**config.mk**
```make
export PLATFORM = ihp-sg13g2
export DESIGN_NAME = seq_detect_param_flat
export DESIGN_NICKNAME = d
export VERILOG_FILES = /design/src/rtl/seq_detect_param_if.sv /design/src/rtl/seq_detect_param.sv /design/src/flat_wrapper.sv
export SDC_FILE = /design/constraint.sdc
export NUM_CORES = 1
export LEC_CHECK = 0
export ABC_AREA = 1
export BUFFER_PORTS_ARGS = -buffer_cell sg13g2_buf_2
export CORE_AREA = 24 24 87 90
export DETAILED_ROUTE_END_ITERATION = 8
export DIE_AREA = 0 0 111 114
export GPL_TIMING_DRIVEN = 0
export PLACE_DENSITY = 0.6
export SYNTH_ARGS = -nofsm -noshare
export SYNTH_HDL_FRONTEND = slang
export SYNTH_SLANG_ARGS = --single-unit
```
**constraint.sdc**
```tcl
create_clock -name clk -period 1.2 [get_ports clk]
set_clock_uncertainty 0.1 [all_clocks]
set_input_delay 0.18 -clock clk [delete_from_list [all_inputs] [get_ports clk]]
set_output_delay 0.18 -clock clk [all_outputs]
set_load 0.03 [all_outputs]
```
**src/rtl/seq_detect_param_if.sv**
```systemverilog
// seq_detect_param_if: serial sample inputs and match/status outputs of the pattern detector.
interface seq_detect_param_if #(parameter int CNT_W = 8);
  logic en;
  logic in;
  logic clear_cnt;
  logic match;
  logic [CNT_W-1:0] match_cnt;
  logic [4:0] fill;
  modport master(output en, in, clear_cnt, input match, match_cnt, fill);
  modport slave(input en, in, clear_cnt, output match, match_cnt, fill);
endinterface

```
**src/rtl/seq_detect_param.sv**
```systemverilog
// seq_detect_param: parametrised serial pattern detector with overlap/Mealy-Moore options and saturating match counter.
module seq_detect_param #(
  parameter int N = 3,
  parameter logic [N-1:0] PATTERN = 3'b110,
  parameter bit OVERLAP = 1'b1,
  parameter bit MOORE = 1'b0,
  parameter int CNT_W = 8
) (
  input logic clk,
  input logic rst,
  seq_detect_param_if.slave bus
);
  logic [N-1:0] hist_q, hist_d, shifted;
  logic [4:0] fill_q, fill_d;
  logic [CNT_W-1:0] cnt_q, cnt_d;
  logic match_q, match_d, hit;
  always_comb begin
    shifted = N'({hist_q, bus.in});
    hit = bus.en & ~rst & (fill_q >= 5'(N - 1)) & (shifted == PATTERN);
    hist_d = bus.en ? shifted : hist_q;
    fill_d = !bus.en ? fill_q
           : (hit && !OVERLAP) ? 5'd0
           : (fill_q == 5'(N)) ? fill_q : fill_q + 5'd1;
    // a clear coinciding with a hit keeps that hit
    cnt_d = hit ? (bus.clear_cnt ? CNT_W'(1) : (&cnt_q ? cnt_q : cnt_q + CNT_W'(1)))
                : (bus.clear_cnt ? '0 : cnt_q);
    match_d = hit;
  end
  always_ff @(posedge clk) begin
    if (rst) begin
      hist_q  <= '0;
      fill_q  <= '0;
      cnt_q   <= '0;
      match_q <= 1'b0;
    end else begin
      hist_q  <= hist_d;
      fill_q  <= fill_d;
      cnt_q   <= cnt_d;
      match_q <= match_d;
    end
  end
  assign bus.match     = MOORE ? match_q : hit;
  assign bus.match_cnt = cnt_q;
  assign bus.fill      = fill_q;
endmodule

```
**src/flat_wrapper.sv**
```systemverilog
// flat-port wrapper written by rule: the top's interface ports become plain ports
module seq_detect_param_flat 
#(
  parameter int N = 3,
  parameter logic [N-1:0] PATTERN = 3'b110,
  parameter bit OVERLAP = 1'b1,
  parameter bit MOORE = 1'b0,
  parameter int CNT_W = 8
)
  (clk, rst, bus_en, bus_in, bus_clear_cnt, bus_match, bus_match_cnt, bus_fill);
  seq_detect_param_if #(.CNT_W(CNT_W)) bus_i ();
  input logic clk;
  input logic rst;
  input wire logic [$bits(bus_i.en)-1:0] bus_en;
  input wire logic [$bits(bus_i.in)-1:0] bus_in;
  input wire logic [$bits(bus_i.clear_cnt)-1:0] bus_clear_cnt;
  output wire logic [$bits(bus_i.match)-1:0] bus_match;
  output wire logic [$bits(bus_i.match_cnt)-1:0] bus_match_cnt;
  output wire logic [$bits(bus_i.fill)-1:0] bus_fill;
  assign bus_i.en = bus_en;
  assign bus_i.in = bus_in;
  assign bus_i.clear_cnt = bus_clear_cnt;
  assign bus_match = bus_i.match;
  assign bus_match_cnt = bus_i.match_cnt;
  assign bus_fill = bus_i.fill;
  seq_detect_param #(.N(N), .PATTERN(PATTERN), .OVERLAP(OVERLAP), .MOORE(MOORE), .CNT_W(CNT_W)) u_core (.clk(clk), .rst(rst), .bus(bus_i));
endmodule
```
; Word-level counts from Yosys, hierarchy flattened
; Index checks and enable logic that the tools add are counted.
[word_totals]
reg_bits = 15
in_bits = 5
output_inout_bits = 14
wordCells = 22
[op_classes]
addsub = 2
magnitude_cmp = 1
n_eq_ne = 3
mux = 4
bitwise = 5
n_reduce_logical = 4
[ops]
columns = cell, count
row1 = two-way mux 8 bit, 4
row2 = adder 8 x 1 -> 8 bit (second input constant), 1
row3 = AND reduction 8 bit, 1
row4 = adder 5 x 1 -> 5 bit (second input constant), 1
row5 = equality test 5 x 2 -> 1 bit (second input constant), 1
row6 = greater-or-equal comparator 5 x 2 -> 1 bit (second input constant), 1
row7 = AND reduction 2 bit, 2
row8 = AND 1 bit, 3
row9 = equality test 3 bit (second input constant), 1
row10 = != test 2 bit (second input constant), 1
row11 = NOT 1 bit, 2
row12 = nonzero test 2 bit, 1

; Logic depth before layout (Yosys ltp)
[logic_depth]
depth_word = 6
mapped_depth = 9

; Worst setup path after synthesis
; No wires, ideal clock.
[synth_path]
kind = reg-to-reg
startpoint = register u_core.fill_q[4] (netlist: u_core.bus.fill[4])
endpoint = register u_core.cnt_q[1] (netlist: u_core.bus.match_cnt[1])
setup_ns = 0.124
arrival_time_ns = 0.924
t_required_ns = 0.976
slack_ns = 0.052
stages_incl_launch_ff = 9
path_buffers = 0
synth_period_minus_slack_ns = 1.148
path_cell_list = dfrbpq_1 > nor2_1 > nand2b_1 > inv_1 > a21oi_2 > inv_2 > nor2_2 > nand3_1 > a21oi_2
[synth_via]
elab_chain_len = 5
word_cells_on_any_way = 6
[synth_rtl]
columns = item, line_no
row1 = from (decl), seq_detect_param.sv:14  ; logic [4:0] fill_q, fill_d;
row2 = from (signal assigned), seq_detect_param.sv:37  ; fill_q <= fill_d;
row3 = greater-or-equal comparator 5 x 2 -> 1 bit *, seq_detect_param.sv:19  ; hit = bus.en & ~rst & (fill_q >= 5'(N - 1)) & (shifted == PATTERN);
row4 = AND 1 bit * (2 in series), seq_detect_param.sv:19
row5 = via bus_match, flat_wrapper.sv:17  ; output wire logic [$bits(bus_i.match)-1:0] bus_match;
row6 = nonzero test 2 bit (no line), -
row7 = AND reduction 2 bit (no line), -
row8 = to (signal assigned), seq_detect_param.sv:38  ; cnt_q <= cnt_d;
row9 = to (decl), seq_detect_param.sv:15  ; logic [CNT_W-1:0] cnt_q, cnt_d;
; Mark *: on every way through the listed nets, which the timed path passes. The rest lies on a longest branch.
; A chain may end at the register's enable or synchronous reset.

; Worst setup path in the final report
[layout_path]
startpoint = register u_core.cnt_q[1] (netlist: u_core.bus.match_cnt[1])
endpoint = register u_core.cnt_q[5] (netlist: u_core.bus.match_cnt[5])
[layout_via]
elab_chain_len = 4
word_cells_on_any_way = 7
[layout_rtl]
columns = item, line_no
row1 = adder 8 x 1 -> 8 bit, seq_detect_param.sv:25  ; cnt_d = hit ? (bus.clear_cnt ? CNT_W'(1) : (&cnt_q ? cnt_q : cnt_q + CNT_W'(1)))
row2 = two-way mux 8 bit (3 in series), seq_detect_param.sv:25
; Several ways; a longest one is shown, not always the timed one. The select of a mux whose other input is x is not followed.

==> summary by stage <==
Hold path
For hold timing, the worst endpoint is u_core.bus.fill[1]. The worst hold path passes through 2 cells. The launch point of the worst hold path is rst.

The worst hold path belongs to the class input port to flop.

Die
The floorplan step defined a die boundary enclosing 12,700 µm². The core region is 3800 µm². The number of core rows is 16. In this run the vertical extent of the chip is 114 µm. During I/O placement, the number of pins put on the boundary was 19. The die is 111 µm wide. Across the placement rows, the number of tap cells is 0.

The effective utilization at floorplan is 37.8%.

Global routing
The aggregate global-route resource usage is 3.34%. For this run the aggregate overflow at the end of global routing stands at 0. The fraction of Metal4 tracks used by global routing is 0%. The Metal2 track utilization from global routing is 8.14%. The number of antenna violations at the first check in global routing was 0.

The layer carrying the most global-route usage is Metal2. The maximum number of pins on one net before global-route repair is 9. The number of global-route vias before repair is 746. The Metal3 usage is 5.54%. The global-route wire length before repair is 4440 µm.

Placement
Before CTS, the worst setup slack after placement is 0.00980 ns. The placed standard-cell area is 1710 µm². The wire-length estimate of the detail-placed layout is 2140 µm.

The routability congestion estimate is 0.494. The post-placement cell count is 131. The count of buffers inserted at the top-level ports is 18.

Clocking
In this run the clock root is driven by a sg13g2_buf_2. The hold-fix buffer count after cts is 0. The clock buffer count from CTS is 5. The clock reaches the later pin of the worst-skew pair after 0.18 ns. The clock passes through at most 2 buffers.

The clock slew seen by the registers of the worst setup and hold paths is 0.05 ns. TritonCTS built the clock tree. The TritonCTS sink count is 15. The total number of H-tree levels is 2.

Routing
The total DRC errors in the routed layout is 0. The final layout contains routed wiring with a total length of 2820 µm. The via density per instance is 5.26. Dividing the detail-routed wire length by the instance count gives 19.7 µm. The length of the first detailed-routing pass in iterations is 4. The violation count after the first detailed-routing iteration is 40. The total number of vias is 752. The remaining antenna violation count after routing is 0.

Power
The portion of total power attributed to combinational logic is 5.5%. The worst ir drop on vdd is 3.81 mV. The analysis attributes to net switching a power of 160 µW. The cell-internal power is 787 µW. The cell area power density is 518 nW/µm². The proportion of power drawn by the clock network is 21.4%.

The analysis attributes to cell leakage a power of 0.128 µW. The switching part of the total is 16.9%. The share of power burned in registers is 73.1%.

Logic synthesis
Sequential cells were found to cover 51.1% of the synthesized design area. The average instance in the mapped netlist occupies 14.7 µm². The synthesized design devotes to its leading area cell type 51.1% of total area.

After synthesis, the largest family of logic cells by area is simple AND/OR/NAND/NOR gates. After synthesis, the cell types taking the most area are sg13g2_dfrbpq_1, sg13g2_nand2_1, sg13g2_a21oi_1, sg13g2_nor2_1, sg13g2_inv_1. The simple-gate portion of the synthesized area is 27.7%. Synthesis produced 98 cells. The cell type with the highest aggregate area in the netlist is sg13g2_dfrbpq_1.

The complex-gate fraction of the synthesized area is 12.1%. The number of warning messages in the yosys log is 1. The summed instance area of the synthesized netlist is 1440 µm².

The number of different library cells used by synthesis comes to 20. The total of flip-flops plus latches after synthesis is 15. The multiplexer area fraction after synthesis is 0%. The xor and xnor fraction of the mapped netlist area is 3.03%.

STA
The relative max-transition margin is 92.2%. Setup repair after global routing could not meet its margin everywhere. The final count of hold timing violations is 0. The minimum clock period is 1.15 ns. For the pin with the worst max-slew slack, the measured transition is 0.196 ns. The number of max-fanout violations in the final report came to 0.

The final worst-path setup slack is 0.0456 ns. Setup violations remaining at the end of the flow were counted as 0. The final number of max-transition violations is 0. The maximum frequency from static timing analysis is 0.866 GHz. The final critical path takes up 96.2% of the cycle.

Setup path
Of all nets on the critical path, the largest fanout is 7. The worst register-to-register path has a setup slack of 0.05 ns. In this run the critical register-to-register path is launched from u_core.bus.match_cnt[1].

The startpoint type of the worst setup path is a flop. The critical path is of the flop to flop type. Data arrives at the worst endpoint at 1.10 ns. The critical path capture point type is a flop.

The worst register-to-register path ends at u_core.bus.match_cnt[5]. The number of cells on the worst reg-to-reg path is 6. The required time of the critical path is 1.15 ns.

Layout
The number of nets in the layout is 149. The total non-filler cell area in the finished layout is 1830 µm². Of the cells placed in the final design, the portion with a size suffix greater than 1 is 26.6%. Compared with the post-synthesis result, the final layout area differs by 27.0%. 0 antenna diodes ended up in the layout.

The number of standard cells in the final layout excluding fillers is 143. The library cells used most frequently in the layout, excluding fill and tap cells, are sg13g2_buf_2, sg13g2_tiehi, sg13g2_inv_1, sg13g2_nor2_1, sg13g2_dfrbpq_1. The leading cell type in the layout, fill and taps excluded is sg13g2_buf_2.

The count of filler cells inserted in the layout is 244.

Outcome
The flow ran to the end, and the final reports show no timing, DRC or antenna violations.

Flow run
The number of max-capacitance violations reported is 0.
cells in the mapped netlist:
master / instances
sg13g2_inv_1: 12
sg13g2_a21oi_2: 2
sg13g2_dfrbpq_1: 15
sg13g2_nand4_1: 2
sg13g2_nor2_2: 2
sg13g2_inv_2: 1
sg13g2_buf_1: 1
sg13g2_o21ai_1: 6
sg13g2_xnor2_1: 3
sg13g2_a21oi_1: 10
sg13g2_or2_2: 1
sg13g2_nor3_1: 3
sg13g2_nand2b_1: 4
sg13g2_nor2_1: 12
sg13g2_nand3_1: 4
sg13g2_nor2b_1: 2
sg13g2_nor3_2: 1
sg13g2_nand2_2: 2
sg13g2_tiehi: 1
sg13g2_nand2_1: 14
worst max-delay path, stage by stage, from the launching register on:
cell	delay, ns
sg13g2_dfrbpq_2	0.21
sg13g2_nand3_1	0.12
sg13g2_nor3_2	0.16
sg13g2_nand4_1	0.16
sg13g2_nand2_2	0.13
sg13g2_nand2_1	0.07
sg13g2_a21oi_1	0.06
flip-flops by register name (all words and copies together) (netlist names):
name,cells
u_core.bus.fill,5
u_core.bus.match_cnt,8
u_core.hist_q,2
layout make-up:
type	count	area [µm²]	share of cell area (%)
tie cells	15	109	5.96
repair buffers	25	220	12.0
multi-input cells	68	628	34.4
inverters	13	72.6	3.97
flip-flops and latches	15	740	40.5
clock inverters	1	5.44	0.298
plain buffers	1	7.26	0.397
clock buffers	5	45.4	2.48
routing by layer:
metal   wire, µm  part of all wire [%]
Metal5         0                     0
Metal4       102                   3.6
Metal3      1330                    47
Metal2      1380                    49
repair_timing:
item | CTS | global route
setup buffers | 1 | 5
gates cloned | 0 | 0
resized for setup | 0 | 7
pin swaps | 1 | 4
setup endpoints to repair | 1 | 9
stage by stage:
| stage | TNS (ns) | power, µW | hold slack [ns] | utilization [%] |
|---|---|---|---|---|
| 3_5_place_dp | 0 | 753 | 0.194 | 45.0 |
| 6_report | 0 | 947 | 0.0446 | 48.0 |
| 5_1_grt | -0.287 | 990 | 0.0343 | 48.0 |
| 2_1_floorplan | 0 | 732 | 0.139 | - |
| 4_1_cts | 0 | 952 | 0.0398 | 46.5 |
| 3_3_place_gp | 0 | 751 | 0.186 | 44.8 |
power by group through the flow:
stage	registers, µW	clock network, µW	logic, µW
global route	691	240	58.6
finish	692	203	52.2
detailed placement	702	0	51.4
floorplan	707	0	25.3
global placement	702	0	49.2
CTS	691	209	51.6
cells by family (layout without fill, tap and decap cells):
family / Yosys count / count (layout)
flops: 15 / 15
xor+xnor: 3 / 3
buf+inv: 14 / 45
simple gates: 47 / 47
other cells: 1 / 15
compound gates: 18 / 18
worst max-delay path by stage:
stage / cells after the start / endpoint / start
final: 6 / u_core.bus.match_cnt[5] / u_core.bus.match_cnt[1]
after global routing: 6 / u_core.bus.match_cnt[4] / u_core.bus.match_cnt[1]
after CTS: 6 / u_core.bus.match_cnt[1] / u_core.bus.match_cnt[1]
after detailed placement: 6 / u_core.bus.match_cnt[1] / u_core.bus.match_cnt[1]
after global placement: 9 / u_core.bus.match_cnt[1] / bus_en
after floorplan: 8 / u_core.bus.match_cnt[1] / u_core.bus.fill[4]
No activity file was read; power rests on OpenSTA's default activity.
